`config.mk`:
```
export PLATFORM = asap7
export DESIGN_NAME = spi_slave_transceiver
export DESIGN_NICKNAME = d
export VERILOG_FILES = /design/src/rtl/spi_slave_transceiver_pkg.sv /design/src/rtl/spi_slave_transceiver_input_sync.sv /design/src/rtl/spi_slave_transceiver.sv
export SDC_FILE = /design/constraint.sdc
export NUM_CORES = 1
export LEC_CHECK = 0
export ABC_AREA = 0
export ABC_CLOCK_PERIOD_IN_PS = 770
export BUFFER_PORTS_ARGS = -buffer_cell BUFx2_ASAP7_75t_R
export CAP_MARGIN = 10
export CORE_MARGIN = 1.2
export CORE_UTILIZATION = 40
export CORNER = TC
export DETAILED_ROUTE_END_ITERATION = 10
export PLACE_DENSITY = 0.67
export SYNTH_ARGS = -nofsm -noshare
export SYNTH_HDL_FRONTEND = slang
export SYNTH_HIERARCHICAL = 1
export SYNTH_MINIMUM_KEEP_SIZE = 0
export SYNTH_SLANG_ARGS = --single-unit
```
`constraint.sdc`:
```
# times in ps, capacitances in fF
create_clock -name clock -period 770 [get_ports clock]
set_input_delay 154 -clock clock [delete_from_list [all_inputs] [get_ports clock]]
set_output_delay 154 -clock clock [all_outputs]
set_load 1 [all_outputs]
```
`src/rtl/spi_slave_transceiver_pkg.sv`:
```
// Shared definitions for the SPI slave transceiver: mode encodings, ss polarity
// constants, frame state type and a constant-width helper.
package spi_slave_transceiver_pkg;

    localparam int CPOL_IDLE_LOW        = 0;
    localparam int CPOL_IDLE_HIGH       = 1;
    localparam int CPHA_SAMPLE_LEADING  = 0;
    localparam int CPHA_SAMPLE_TRAILING = 1;
    localparam int SS_ACTIVE_LOW        = 0;
    localparam int SS_ACTIVE_HIGH       = 1;

    typedef enum logic {
        ST_IDLE,
        ST_FRAME
    } frame_state_t;

    function automatic int clog2(input int value);
        int result;
        int rest;
        result = 0;
        rest   = value - 1;
        while (rest > 0) begin
            result = result + 1;
            rest   = rest >> 1;
        end
        return result;
    endfunction

endpackage

```
`src/rtl/spi_slave_transceiver_input_sync.sv`:
```
// Synchronises ss/sclk/mosi into the system clock domain and derives ss
// assert/deassert strobes and sclk leading/trailing edge strobes.
module spi_input_sync
    import spi_slave_transceiver_pkg::*;
#(
    parameter int sync_stages   = 2,
    parameter int ss_polarity   = SS_ACTIVE_LOW,
    parameter int sclk_polarity = CPOL_IDLE_LOW
) (
    input  logic clock,
    input  logic reset,
    input  logic ss,
    input  logic sclk,
    input  logic mosi,
    output logic ss_active,
    output logic ss_assert,
    output logic ss_deassert,
    output logic lead_edge,
    output logic trail_edge,
    output logic mosi_sync
);

    localparam logic ss_active_level = (ss_polarity != SS_ACTIVE_LOW);
    localparam logic sclk_idle_level = (sclk_polarity != CPOL_IDLE_LOW);

    logic ss_sync;
    logic sclk_sync;

    generate
        if (sync_stages == 0) begin : g_bypass
            assign ss_sync   = ss;
            assign sclk_sync = sclk;
            assign mosi_sync = mosi;
        end else begin : g_sync
            logic [sync_stages-1:0] ss_chain;
            logic [sync_stages-1:0] sclk_chain;
            logic [sync_stages-1:0] mosi_chain;

            // Chains reset to the idle line levels so no edge is seen on release.
            always_ff @(posedge clock or posedge reset) begin
                if (reset) begin
                    ss_chain   <= {sync_stages{~ss_active_level}};
                    sclk_chain <= {sync_stages{sclk_idle_level}};
                    mosi_chain <= '0;
                end else begin
                    ss_chain   <= (ss_chain << 1)   | sync_stages'(ss);
                    sclk_chain <= (sclk_chain << 1) | sync_stages'(sclk);
                    mosi_chain <= (mosi_chain << 1) | sync_stages'(mosi);
                end
            end

            assign ss_sync   = ss_chain[sync_stages-1];
            assign sclk_sync = sclk_chain[sync_stages-1];
            assign mosi_sync = mosi_chain[sync_stages-1];
        end
    endgenerate

    logic ss_now;
    logic ss_q;
    logic sclk_q;
    logic sclk_changed;

    assign ss_now = (ss_sync == ss_active_level);

    always_ff @(posedge clock or posedge reset) begin
        if (reset) begin
            ss_q   <= 1'b0;
            sclk_q <= sclk_idle_level;
        end else begin
            ss_q   <= ss_now;
            sclk_q <= sclk_sync;
        end
    end

    assign sclk_changed = (sclk_sync != sclk_q);
    assign ss_active    = ss_q;
    assign ss_assert    = ss_now && !ss_q;
    assign ss_deassert  = !ss_now && ss_q;
    assign lead_edge    = ss_q && sclk_changed && (sclk_sync != sclk_idle_level);
    assign trail_edge   = ss_q && sclk_changed && (sclk_sync == sclk_idle_level);

endmodule

```
`src/rtl/spi_slave_transceiver.sv`:
```
// Full-duplex SPI slave: oversampled serial side, inline TX FIFO feeding the
// miso shifter, and a word assembler presenting received mosi words.
module spi_slave_transceiver
    import spi_slave_transceiver_pkg::*;
#(
    parameter int                  bitcount      = 8,
    parameter int                  ss_polarity   = SS_ACTIVE_LOW,
    parameter int                  sclk_polarity = CPOL_IDLE_LOW,
    parameter int                  sclk_phase    = CPHA_SAMPLE_LEADING,
    parameter int                  msb_first     = 1,
    parameter int                  tx_depth      = 2,
    parameter logic [bitcount-1:0] idle_word     = '0,
    parameter int                  sync_stages   = 2
) (
    input  logic                clock,
    input  logic                reset,
    input  logic                ss,
    input  logic                sclk,
    input  logic                mosi,
    output logic                miso,
    output logic                miso_oe,
    input  logic [bitcount-1:0] tx_data,
    input  logic                tx_valid,
    output logic                tx_ready,
    output logic [bitcount-1:0] rx_data,
    output logic                rx_valid,
    output logic                tx_underrun,
    output logic                frame_abort,
    output logic                busy
);

    localparam int                ptr_w    = clog2(tx_depth);
    localparam int                cnt_w    = clog2(bitcount);
    localparam logic [cnt_w-1:0]  last_bit = cnt_w'(bitcount - 1);
    localparam logic [cnt_w-1:0]  cnt_one  = cnt_w'(1);
    localparam logic [ptr_w:0]    ptr_one  = (ptr_w + 1)'(1);

    logic ss_active;
    logic ss_assert;
    logic ss_deassert;
    logic lead_edge;
    logic trail_edge;
    logic mosi_s;

    spi_input_sync #(
        .sync_stages  (sync_stages),
        .ss_polarity  (ss_polarity),
        .sclk_polarity(sclk_polarity)
    ) u_input_sync (
        .clock      (clock),
        .reset      (reset),
        .ss         (ss),
        .sclk       (sclk),
        .mosi       (mosi),
        .ss_active  (ss_active),
        .ss_assert  (ss_assert),
        .ss_deassert(ss_deassert),
        .lead_edge  (lead_edge),
        .trail_edge (trail_edge),
        .mosi_sync  (mosi_s)
    );

    frame_state_t        state;
    logic [cnt_w-1:0]    bit_cnt;
    logic [bitcount-1:0] tx_shift;
    logic [bitcount-1:0] rx_shift;

    logic [bitcount-1:0] fifo_mem [tx_depth];
    logic [ptr_w:0]      wr_ptr;
    logic [ptr_w:0]      rd_ptr;
    logic                fifo_full;
    logic                fifo_empty;
    logic                push;

    assign fifo_empty = (wr_ptr == rd_ptr);
    assign fifo_full  = (wr_ptr[ptr_w] != rd_ptr[ptr_w]) &&
                        (wr_ptr[ptr_w-1:0] == rd_ptr[ptr_w-1:0]);
    assign push       = tx_valid && !fifo_full;
    assign tx_ready   = !fifo_full;

    always_ff @(posedge clock) begin
        if (push) begin
            fifo_mem[wr_ptr[ptr_w-1:0]] <= tx_data;
        end
    end

    always_ff @(posedge clock or posedge reset) begin
        if (reset) begin
            wr_ptr <= '0;
        end else if (push) begin
            wr_ptr <= wr_ptr + ptr_one;
        end
    end

    logic                in_frame;
    logic                sample_edge;
    logic                drive_edge;
    logic                load;
    logic                shift;
    logic [bitcount-1:0] load_word;
    logic [bitcount-1:0] rx_next;

    assign in_frame    = (state == ST_FRAME);
    assign sample_edge = in_frame && ((sclk_phase == CPHA_SAMPLE_LEADING) ? lead_edge : trail_edge);
    assign drive_edge  = in_frame && ((sclk_phase == CPHA_SAMPLE_LEADING) ? trail_edge : lead_edge);

    // With CPHA=0 the first bit must already be on miso before the first
    // sclk edge, so the word is loaded when ss is first seen active.
    assign load = (sclk_phase == CPHA_SAMPLE_LEADING)
                ? (ss_assert || (drive_edge && bit_cnt == '0))
                : (drive_edge && bit_cnt == '0);
    assign shift = drive_edge && (bit_cnt != '0);

    assign load_word = fifo_empty ? idle_word : fifo_mem[rd_ptr[ptr_w-1:0]];
    assign rx_next   = (msb_first != 0) ? {rx_shift[bitcount-2:0], mosi_s}
                                        : {mosi_s, rx_shift[bitcount-1:1]};

    always_ff @(posedge clock or posedge reset) begin
        if (reset) begin
            state       <= ST_IDLE;
            bit_cnt     <= '0;
            tx_shift    <= '0;
            rx_shift    <= '0;
            rd_ptr      <= '0;
            miso        <= 1'b0;
            rx_data     <= '0;
            rx_valid    <= 1'b0;
            tx_underrun <= 1'b0;
            frame_abort <= 1'b0;
        end else begin
            rx_valid    <= 1'b0;
            tx_underrun <= 1'b0;
            frame_abort <= 1'b0;
            if (ss_deassert) begin
                state <= ST_IDLE;
                // A partial word is dropped; the TX word already popped is gone too.
                if (bit_cnt != '0) begin
                    frame_abort <= 1'b1;
                    bit_cnt     <= '0;
                    rx_shift    <= '0;
                end
            end else begin
                if (ss_assert) begin
                    state <= ST_FRAME;
                end
                if (load) begin
                    tx_shift    <= load_word;
                    miso        <= (msb_first != 0) ? load_word[bitcount-1] : load_word[0];
                    tx_underrun <= fifo_empty;
                    if (!fifo_empty) begin
                        rd_ptr <= rd_ptr + ptr_one;
                    end
                end else if (shift) begin
                    if (msb_first != 0) begin
                        miso     <= tx_shift[bitcount-2];
                        tx_shift <= {tx_shift[bitcount-2:0], 1'b0};
                    end else begin
                        miso     <= tx_shift[1];
                        tx_shift <= {1'b0, tx_shift[bitcount-1:1]};
                    end
                end
                if (sample_edge) begin
                    rx_shift <= rx_next;
                    if (bit_cnt == last_bit) begin
                        rx_data  <= rx_next;
                        rx_valid <= 1'b1;
                        bit_cnt  <= '0;
                    end else begin
                        bit_cnt <= bit_cnt + cnt_one;
                    end
                end
            end
        end
    end

    assign busy    = ss_active;
    assign miso_oe = ss_active;

endmodule

```
==> metrics.md, run 1 <==
| Metric | Value |
|---|---|
| Outcome | finished, final reports clean |
| Post-DP HPWL | 407 um |
| Tot GR Track Use | 0.0498 |
| Worst path cell trace | XNOR2x2, NAND2x1, BUFx2 |
| # diodes | 0 |
| Top delay family on crit path | flip-flops |
| Non-Filler Instances | 380 |
| Most frequent cells in the layout | 42 x DFFASRHQNx1, 42 x TIEHIx1, 38 x BUFx2 |
| CP Max Fanout | 14 |
| Overflow after GRT | 0 |
| Post-layout minimum cycle time | 444 ps |
| Die area | 150 um2 |
| Final Worst Setup Slack | 326 ps |
| Synth unique cells | 33 |
| Max-slew violations | 0 |
| Post-route ant nets | 0 |
| Clock Path Buffers | 2 |
| Initial core utilization | 0.420 |
| Area delta synth->final | 16.7% |
| Worst vdd ir | 1.96 mV |
| Final nets | 319 |
| Fin crit share | 0.576 |
| Hold_buf cts | 0 |
| DRT Pass-1 Iters | 4 |
| Clk sinks | 58 |
| PortBufs | 28 |
| Synth Warn # | 33 |
| Die width | 12.2 um |
| Chip height | 12.2 um |
| Largest net degree at the start of global routing | 35 |
| # setup viols final | 0 |
| WL per Instance | 1.52 um |
| Top cells by area, synth | DFFASRHQNx1 41%, DFFHQNx1 12%, NAND2x1 6.5% |
| Leakage power | 30.4 nW |
| Vias in the first global route | 2,138 |
| Register area share after synthesis | 0.531 |
| Vias/cell | 5.95 |
| RePlAce Congestion | 0.542 |
| Critical Path RT | 616 ps |
| M2 wire length | 239 um |
| Initial drt markers | 163 |
| Clock tree from TritonCTS | done |
| WL M3 | 269 um |
| I/O Pins | 29 |
| Post-synth top area cell | DFFASRHQNx1 |
| M4 wire length | 44 um |
| Synth Register Bits | 58 |
| Setup TNS | 0 ps |
| Ratio of cells with drive above 1 in the final layout | 0.323 |
| Post-Route WL | 576 um |
| Placed Cells incl. Taps | 364 |
| Ys flop type | DFFASRHQNx1 |
| Slew @ Worst Pin | 141 ps |
| Hold/Removal Path Class | register to register |
| Critical path's largest stage delay | 108 ps |
| Max-cap violations | 0 |
| First-pass GRT wire length | 975 um |
| Clock insertion delay at the later pin of the skew report | 63 ps |
| Mapped Cells | 238 |
| Achievable Freq | 2.25 GHz |
| Setup bufs post-CTS | 0 |
| RSZ-0062 raised after global routing | false |
| CTS root buf | BUFx2 |
| H-tree depth | 3 |
| Async set-reset flop share out of synthesis | 0.724 |
| Fin. Hold Viols | 0 |
| CP arrival | 290 ps |
| Netlist Area Pre-Place | 38.8 um2 |
| Drt drc | 0 |
| Worst Clk Skew | 7.54 ps |
| Synth top area share | 0.411 |
| Worst Path Buf+Inv | 1 |
| Number of fill cells in the layout | 465 |
| Clock-pin slew on the worst setup and hold paths | 32 ps |
| Crit path kind | register to output pin |
| Synthesized area per cell | 0.163 um2 |
| Routed vias | 2,260 |
| Slew HR | 0.559 |
| Startpoint types | register |
| Worst setup EP type | output pin |
| Cts repair resizes | 0 |
| Std cell rows | 35 |
| Power Density | 7270 nW/um2 |
| CTS Buf Count | 9 |
| CP max-delay cell | DFFASRHQNx1 |
| Core Area | 92.4 um2 |
| Setup WS pre-CTS | 398 ps |
==> per-stage QoR <==
step / total power (W) / utilization / cell area [um2] / hold WS, ps
6_report: 0.000329 / 0.490 / 45.3 / 45.2
5_1_grt: 0.000342 / 0.490 / 45.3 / 47.0
4_1_cts: 0.000332 / 0.490 / 45.3 / 45.3
3_5_place_dp: 0.000254 / 0.468 / 43.3 / 47.0
3_3_place_gp: 0.000252 / 0.468 / 43.3 / 46.9
2_1_floorplan: 0.000248 / - / 40.5 / 46.6
==> area by class of cell <==
class                           count  area [um2]  share of cell area
Clock buffer                       15        1.90              0.0419
Clock inverter                      1       0.102             0.00226
Inverter                           29        1.34              0.0296
Multi-Input combinational cell    136        15.3               0.339
Sequential cell                    58        20.6               0.455
Tap cell                           70        2.04              0.0451
Tie cell                           42        1.84              0.0406
Timing Repair Buffer               29        2.13              0.0470
==> flip-flops by register name (all words and copies together), names as in the netlist <==
register                        flops
u_input_sync/sclk_q                 1
fifo_mem                           16
bit_cnt                             3
tx_shift                            7
u_input_sync/ss_active              1
u_input_sync/g_sync.mosi_chain      2
miso                                1
frame_abort                         1
tx_underrun                         1
rx_data                             8
u_input_sync/g_sync.ss_chain        2
rx_shift                            7
rx_valid                            1
u_input_sync/g_sync.sclk_chain      2
rd_ptr                              2
in_frame                            1
wr_ptr                              2
==> where the power goes <==
| part | internal [W] | switching [W] |
|---|---|---|
| Sequential | 0.000112 | 0.0000240 |
| Clock | 0.0000451 | 0.0000334 |
| Combinational | 0.0000551 | 0.0000593 |
==> cell families after synthesis <==
logic type                count (synthesis)  share of synthesized area
AOI/OAI and AO/OA                        66                      0.215
and+or+nand+nor                          64                      0.155
DFF                                      58                      0.531
buffers and inverters                    42                     0.0715
xor gates and xnor gates                  6                     0.0252
other                                     2                    0.00226
==> synth_stat cells, types with 2 or more instances <==
library cell and n:
INVx1 27, AND3x4 2, OA21x2 17, AOI22x1 7, BUFx12f 2, AOI221x1 7, BUFx3 4, AO21x1 5
OAI22x1 7, TIEHIx1 2, OA211x2 10, DFFHQNx1 16, NOR2x1 15, DFFASRHQNx1 42, AO21x2 8, NAND2x1 29
XNOR2x2 4, AND3x1 4, AND2x2 9, AND4x1 3, BUFx2 6
==> final timing paths <==
check	start	to	slack (ps)	depth (start not counted)
worst max-delay path	rd_ptr[0]	tx_ready	326	3
worst min-delay path	u_input_sync/g_sync.ss_chain[0]	u_input_sync/g_sync.ss_chain[1]	45	1
worst max register to register	u_input_sync/ss_active	rx_data[5]	470	4
worst min register to register	u_input_sync/g_sync.ss_chain[0]	u_input_sync/g_sync.ss_chain[1]	45	1
max in group asynchronous	reset	tx_shift[4]	606	3
min in group asynchronous	reset	u_input_sync/g_sync.sclk_chain[0]	104	2
==> metal layers <==
metal | global-route usage | vias to the layer above | part of all wire
M4 | 0.0226 | 24 | 0.076
M1 | - | 886 | -
M5 | 0.0208 | 0 | 0.040
M6 | 0 | 0 | 0
M7 | 0 | - | 0
M2 | 0.111 | 1277 | 0.41
M3 | 0.0909 | 73 | 0.47
Note: power is estimated with default switching activity, not from simulation.
==> run 2: changes to the inputs <==
--- a/config.mk
+++ b/config.mk
@@ -6,14 +6,14 @@
 export NUM_CORES = 1
 export LEC_CHECK = 0
 export ABC_AREA = 0
-export ABC_CLOCK_PERIOD_IN_PS = 770
+export ABC_CLOCK_PERIOD_IN_PS = 360
 export BUFFER_PORTS_ARGS = -buffer_cell BUFx2_ASAP7_75t_R
 export CAP_MARGIN = 10
 export CORE_MARGIN = 1.2
 export CORE_UTILIZATION = 40
 export CORNER = TC
 export DETAILED_ROUTE_END_ITERATION = 10
-export PLACE_DENSITY = 0.67
+export PLACE_DENSITY = 0.69
 export SYNTH_ARGS = -nofsm -noshare
 export SYNTH_HDL_FRONTEND = slang
 export SYNTH_HIERARCHICAL = 1
==> constraint.sdc (replaced) <==
# times in ps, capacitances in fF
create_clock -name clock -period 360 [get_ports clock]
set_input_delay 72 -clock clock [delete_from_list [all_inputs] [get_ports clock]]
set_output_delay 72 -clock clock [all_outputs]
set_load 1 [all_outputs]
==> run 2 against run 1 <==
Compared with the run above: worst setup slack worse by 280 ps; hold slack lost 37 ps; register-to-register slack worse by 410 ps; critical path depth is the same; sequential share of layout area is essentially flat; die area is the same; clock skew fell by 1.3 ps; first-iteration DRC count decreased by 68%; critical endpoint unchanged; largest cell class unchanged.
==> metrics.md, run 2 (synthesis gave the netlist of run 1 again) <==
| Metric | Value |
|---|---|
| Slew @ Worst Pin | 144 ps (+3.24 ps) |
| Fin crit share | 0.880 |
| Clk sinks | 58 (unchanged) |
| Core Area | 92.4 um2 (unchanged) |
| Post-Route WL | 573 um (-0.52%) |
| Die area | 150 um2 (unchanged) |
| Power Density | 15,200 nW/um2 (+110%) |
| Leakage power | 30.2 nW (-0.67%) |
| WL per Instance | 1.50 um (-1.3%) |
| CP Max Fanout | 10 (-4) |
| Achievable Freq | 3.16 GHz |
| PortBufs | 28 (unchanged) |
| Area delta synth->final | 16.7% (about the same) |
| R2R depth | 4 (unchanged) |
| Clock-pin slew on the worst setup and hold paths | 28 ps (-4 ps) |
| Post-DP HPWL | 407 um (unchanged) |
| Final Worst Setup Slack | 43.2 ps (-283 ps) |
| First-pass GRT wire length | 984 um (+0.92%) |
| Clock Path Buffers | 2 (unchanged) |
| Finished Core Util | 0.490 (about the same) |
| Drt drc | 0 (unchanged) |
| Largest net degree at the start of global routing | 35 (unchanged) |
| Outcome | finished, final reports clean |
| Placed Cells incl. Taps | 365 (+0.27%) |
| Non-Filler Instances | 383 (+0.79%) |
| Setup bufs post-CTS | 0 (unchanged) |
| # setup viols final | 0 (unchanged) |
| Vias/cell | 5.78 (-2.8%) |
| Fin. Hold Viols | 0 (unchanged) |
| Vias in the first global route | 2,192 (+2.5%) |
| I/O Pins | 29 (unchanged) |
| Max reg flops | 16 (unchanged) |
| Initial core utilization | 0.420 (unchanged) |
| Ratio of cells with drive above 1 in the final layout | 0.329 (+0.00649) |
| Overflow after GRT | 0 (unchanged) |
| Multi-input combinational cell area | 15.3 um2 (unchanged) |
| Critical Path RT | 288 ps (-328 ps) |
| CTS Buf Count | 9 (unchanged) |
| Most frequent cells in the layout | 42 x DFFASRHQNx1, 42 x TIEHIx1, 39 x BUFx2 |
| Worst Path Buf+Inv | 1 (unchanged) |
| Hold_buf cts | 0 (unchanged) |
| Startpoint types | register |
| Routed vias | 2,215 (-2.0%) |
| H-tree depth | 3 (unchanged) |
| Clock insertion delay at the later pin of the skew report | 62 ps (about the same) |
| Initial drt markers | 52 (-68%) |
| Hold Path Depth | 1 (unchanged) |
| Chip height | 12.2 um (unchanged) |
| Crit path kind | register to output pin |
| RePlAce Congestion | 0.531 (-2.2%) |
| DRT Pass-1 Iters | 4 (unchanged) |
| Sequential cell area | 20.6 um2 (unchanged) |
| Max-slew violations | 0 (unchanged) |
| Critical path's largest stage delay | 73 ps (-35 ps) |
| Worst setup EP type | output pin |
| Std cell rows | 35 (unchanged) |
| Post-layout minimum cycle time | 317 ps |
| Setup WS pre-CTS | 63.1 ps (-335 ps) |
| Worst vdd ir | 3.85 mV (+97%) |
| Final nets | 322 (+0.94%) |
| # diodes | 0 (unchanged) |
| Tot GR Track Use | 0.0507 (+0.000946) |
| Top delay family on crit path | flip-flops |
| Post-route ant nets | 0 (unchanged) |
| CTS root buf | BUFx2 |
| Cts repair resizes | 0 (unchanged) |
| Die width | 12.2 um (unchanged) |
| RSZ-0062 raised after global routing | false |
| CP arrival | 245 ps (-45 ps) |
| Slew HR | 0.549 (-0.0101) |
| Crit. path cell count | 3 (unchanged) |
| CP max-delay cell | DFFASRHQNx1 |
| Number of fill cells in the layout | 499 (+7.3%) |
| Worst path cell trace | XNOR2x2, NAND2x1, BUFx2 |
| Hold/Removal Path Class | primary input to register |
| Worst Clk Skew | 6.28 ps (-1.26 ps) |
| Max-cap violations | 0 (unchanged) |
| Flop-to-flop setup slack | 59 ps (-411 ps) |
| Clock tree from TritonCTS | done |
| Setup TNS | 0 ps (unchanged) |
## run 2: cell types whose count changed in the layout (fill, tap and decap cells not counted)
cell and change:
INVx3 +3, BUFx4f +1, BUFx10 -2, BUFx3 +1, INVx5 -1, BUFx2 +1
## run 2: per-layer routing
layer / global-route usage / vias up / wire length [um]
M1: - / 890 / -
M4: 0.0221 / 23 / 42
M3: 0.0968 / 79 / 275
M2: 0.107 / 1223 / 231
M5: 0.0239 / 0 / 24
M7: 0 / - / 0
M6: 0 / 0 / 0
## run 2: final cells by class
cell class / count / share of cell area
multi-input combinational: 136 / 0.339
timing repair buffer: 32 / 0.0522
tie: 42 / 0.0406
sequential: 58 / 0.455
tap: 70 / 0.0451
clock buffer: 13 / 0.0338
clock inverter: 3 / 0.00483
inverter: 29 / 0.0296
## run 2: where the power goes
group          internal [W]  switching, W  total [W]
registers          0.000240     0.0000453   0.000285
clock network     0.0000773     0.0000713   0.000149
logic              0.000120      0.000132   0.000252
total              0.000437      0.000249   0.000686
## run 2: final timing paths
check / startpoint / to
min reg2reg: u_input_sync/g_sync.sclk_chain[0] / u_input_sync/g_sync.sclk_chain[1]
max reg2reg: u_input_sync/ss_active / rx_data[7]
max in group asynchronous: reset / rx_data[7]
max: wr_ptr[0] / tx_ready
min in group asynchronous: reset / u_input_sync/g_sync.sclk_chain[0]
min: ss / u_input_sync/g_sync.ss_chain[0]
## run 2: metrics by stage
| step | total power [W] | instance area [um2] | hold slack (ps) |
|---|---|---|---|
| after floorplan | 0.000530 | 40.5 | 46.6 |
| after global placement | 0.000542 | 43.3 | 46.8 |
| after detailed placement | 0.000545 | 43.3 | 47.0 |
| after CTS | 0.000692 | 45.1 | 2.45 |
| after global routing | 0.000715 | 45.2 | 1.73 |
| final | 0.000686 | 45.2 | 8.46 |
==> run 3: changes to the inputs <==
--- a/config.mk
+++ b/config.mk
@@ -5,15 +5,16 @@
 export SDC_FILE = /design/constraint.sdc
 export NUM_CORES = 1
 export LEC_CHECK = 0
-export ABC_AREA = 0
+export ABC_AREA = 1
 export ABC_CLOCK_PERIOD_IN_PS = 360
 export BUFFER_PORTS_ARGS = -buffer_cell BUFx2_ASAP7_75t_R
 export CAP_MARGIN = 10
 export CORE_MARGIN = 1.2
 export CORE_UTILIZATION = 40
 export CORNER = TC
+export CTS_CLUSTER_DIAMETER = 15
 export DETAILED_ROUTE_END_ITERATION = 10
-export PLACE_DENSITY = 0.69
+export PLACE_DENSITY = 0.61
 export SYNTH_ARGS = -nofsm -noshare
 export SYNTH_HDL_FRONTEND = slang
 export SYNTH_HIERARCHICAL = 1
==> run 3 against run 2 <==
Compared with the run above: clock-buffer cell count stayed put; sequential power hardly changed; power is 6.2% higher; sequential share of layout area is 3.2 points lower; critical path type unchanged; critical endpoint unchanged.
==> metrics.md, run 3 <==
| Metric | Value |
|---|---|
| Max-cap violations | 0 (unchanged) |
| Initial drt markers | 63 (+21%) |
| Drt drc | 0 (unchanged) |
| # setup viols final | 0 (unchanged) |
| Worst setup EP type | output pin |
| H-tree depth | 3 (unchanged) |
| M4 wire length | 30 um (-29%) |
| Post-route ant nets | 0 (unchanged) |
| Setup bufs post-CTS | 0 (unchanged) |
| Slew HR | 0.566 (+0.0173) |
| Top post-synthesis cells by count | 44 x INVx1, 42 x DFFASRHQNx1, 37 x OAI21x1, 19 x NOR2x1, 18 x NAND3x1 |
| Synth Register Bits | 58 (unchanged) |
| Crit path kind | register to output pin |
| Clock power frac | 0.183 (-0.034) |
| RSZ-0062 raised after global routing | false |
| Mapped Cells | 269 (+13%) |
| Clock insertion delay at the later pin of the skew report | 63 ps (about the same) |
| Most common cell after layout, fill and taps aside | INVx1 |
| Outcome | finished, final reports clean |
| Net Sw Power | 0.000306 W (+23%) |
| I/O Pins | 29 (unchanged) |
| Most frequent cells in the layout | 44 x INVx1, 42 x DFFASRHQNx1, 42 x TIEHIx1 |
| Count leader, synth | INVx1 |
| Hold Worst Slack | 17.9 ps (+9.44 ps) |
| Logic pwr share | 0.431 (+0.063) |
| Netlist Area Pre-Place | 41.6 um2 (+7.4%) |
| Worst vdd ir | 3.58 mV (-7.2%) |
| Fin. Hold Viols | 0 (unchanged) |
| Clk sinks | 58 (unchanged) |
| Crit Reg-Reg Endpoint | tx_shift[6] |
| Largest net degree at the start of global routing | 35 (unchanged) |
| Post-layout minimum cycle time | 297 ps (-19.5 ps) |
| Die area | 159 um2 (+5.9%) |
| Achievable Freq | 3.36 GHz (+6.6%) |
| Synth unique cells | 35 (+6.1%) |
| RePlAce Congestion | 0.525 (-1.1%) |
| Synthesized area per cell | 0.155 um2 (-5.0%) |
| Core Area | 101 um2 (+9.8%) |
| Routed vias | 2,317 (+4.6%) |
| WL per Instance | 1.36 um (-9.3%) |
| Reg2reg start | u_input_sync/ss_active |
| Ys flop type | DFFASRHQNx1 |
| Leakage power | 31.1 nW (+3.0%) |
| Clock Path Buffers | 2 (unchanged) |
| Final Cell Area | 48.7 um2 (+7.7%) |
| CTS Buf Count | 9 (unchanged) |
| WL M3 | 276 um (+0.36%) |
| Sw Ratio | 0.420 (+0.0570) |
| Cts repair resizes | 0 (unchanged) |
| Async set-reset flop share out of synthesis | 0.724 (unchanged) |
| # diodes | 0 (unchanged) |
| Max-slew violations | 0 (unchanged) |
| Final Worst Setup Slack | 62.8 ps (+19.5 ps) |
| Setup WS pre-CTS | 65.4 ps (+2.28 ps) |
| First-pass GRT wire length | 1.02 mm (+4.1%) |
| Post-Route WL | 578 um (+0.87%) |
| Flop-to-flop setup slack | 64 ps (+5 ps) |
| DRT Pass-1 Iters | 2 (-2) |
| Ratio of cells with drive above 1 in the final layout | 0.222 (-0.107) |
| Hold_buf cts | 2 (+2) |
| Crit path launch | wr_ptr[1] |
| Initial core utilization | 0.410 (-0.00929) |
| Area delta synth->final | 17.0% |
| M2 wire length | 244 um (+5.6%) |
| Top routing layer in use | M5 |
| Worst Clk Skew | 5.74 ps (-0.536 ps) |
| Setup TNS | 0 ps (unchanged) |
| Startpoint types | register |
| Synth top area share | 0.382 (-0.0282) |
| CP Max Fanout | 3 (-7) |
| Register area share after synthesis | 0.495 (-0.0365) |
| Clock tree from TritonCTS | done |
| Critical Path RT | 288 ps (about the same) |
| Std cell rows | 37 (+5.7%) |
| Final nets | 361 (+12%) |
| Top cells by area, synth | DFFASRHQNx1 38%, DFFHQNx1 11%, OAI21x1 10% |
| Sequential share of power | 0.386 (-0.030) |
| Int Pwr | 0.000423 W (-3.3%) |
| Placed Area | 46.9 um2 (+8.3%) |
| PortBufs | 28 (unchanged) |
| Number of fill cells in the layout | 538 (+7.8%) |
| Vias/cell | 5.44 (-6.0%) |
| Clock-pin slew on the worst setup and hold paths | 31 ps (+3 ps) |
| Overflow after GRT | 0 (unchanged) |
| Max reg flops | 16 (unchanged) |
| Slew @ Worst Pin | 139 ps (-5.55 ps) |
| CTS root buf | BUFx2 |
| Post-synth top area cell | DFFASRHQNx1 |
| Die width | 12.6 um (+2.9%) |
| Synth Warn # | 33 (unchanged) |
| CP arrival | 225 ps (-20 ps) |
| Post-DP HPWL | 437 um (+7.4%) |
| R2R depth | 6 (+2) |
| Tot GR Track Use | 0.0500 (-0.000704) |
| Hold/Removal Path Class | primary input to async pin |
| Chip height | 12.6 um (+2.9%) |
| Fin crit share | 0.826 (-0.0543) |
| Vias in the first global route | 2,232 (+1.8%) |
| Power Density | 15,000 nW/um2 (-1.3%) |
## run 3: cell types whose count changed after synthesis, moves of 7 or more
| cell | previous run | this run |
|---|---|---|
| AOI21x1 | 1 | 10 |
| OA21x2 | 17 | 2 |
| AND2x2 | 9 | 2 |
| INVx1 | 27 | 44 |
| NAND2x1 | 29 | 16 |
| OAI21x1 | 1 | 37 |
| AO21x1 | 5 | 17 |
| NAND3x1 | 1 | 18 |
| AO21x2 | 8 | 1 |
| OA211x2 | 10 | 0 |
| AOI221x1 | 7 | 0 |
| AOI22x1 | 7 | 0 |
## run 3: through the flow
stage | utilization | std cells | power, W
global placement | 0.463 | 407 | 0.000605
detailed placement | 0.463 | 407 | 0.000606
floorplan | - | 309 | 0.000580
finish | 0.480 | 426 | 0.000729
global route | 0.480 | 426 | 0.000763
CTS | 0.480 | 425 | 0.000737
## run 3: kinds of logic after synthesis
group / Yosys count / synth area share
xor+xnor: 8 / 0.0315
compound gates: 74 / 0.199
flops: 58 / 0.495
simple gates: 67 / 0.188
buf+inv: 60 / 0.0844
other cells: 2 / 0.00210
## run 3: per-layer routing
layer | vias to the layer above | global-route usage
M1 | 964 | -
M5 | 0 | 0.0255
M6 | 0 | 0
M2 | 1260 | 0.108
M7 | - | 0
M3 | 67 | 0.0936
M4 | 26 | 0.0199
## run 3: worst max-delay path by stage
stage / slack [ps] / endpoint / cells after the start
3_5_place_dp: 65 / tx_shift[6] / 6
6_report: 63 / tx_ready / 3
2_1_floorplan: 84 / miso / 6
5_1_grt: 47 / tx_ready / 3
3_3_place_gp: 70 / miso / 6
4_1_cts: 57 / tx_ready / 3
## run 3: worst max-delay path: stages, from the launching register on
cell and delay (ps):
DFFASRHQNx1 79, XOR2x2 49, NAND2x1 12, BUFx2 22
## run 3: area by class of cell
type                    count  area (um2)  area share
flip-flops and latches     58        20.6       0.423
multi-input cells         149        17.4       0.358
repair buffers             36        2.76      0.0566
inverters                  51        2.39      0.0491
well taps                  74        2.16      0.0443
tie cells                  42        1.84      0.0377
clock buffers              13        1.31      0.0269
clock inverters             3       0.233     0.00479
## run 3: power by group through the flow
stage / Sequential [W] / Combinational [W] / Clock (W)
finish: 0.000282 / 0.000314 / 0.000133
global route: 0.000286 / 0.000335 / 0.000143
CTS: 0.000282 / 0.000318 / 0.000137
detailed placement: 0.000289 / 0.000317 / 0
global placement: 0.000288 / 0.000317 / 0
floorplan: 0.000283 / 0.000297 / 0
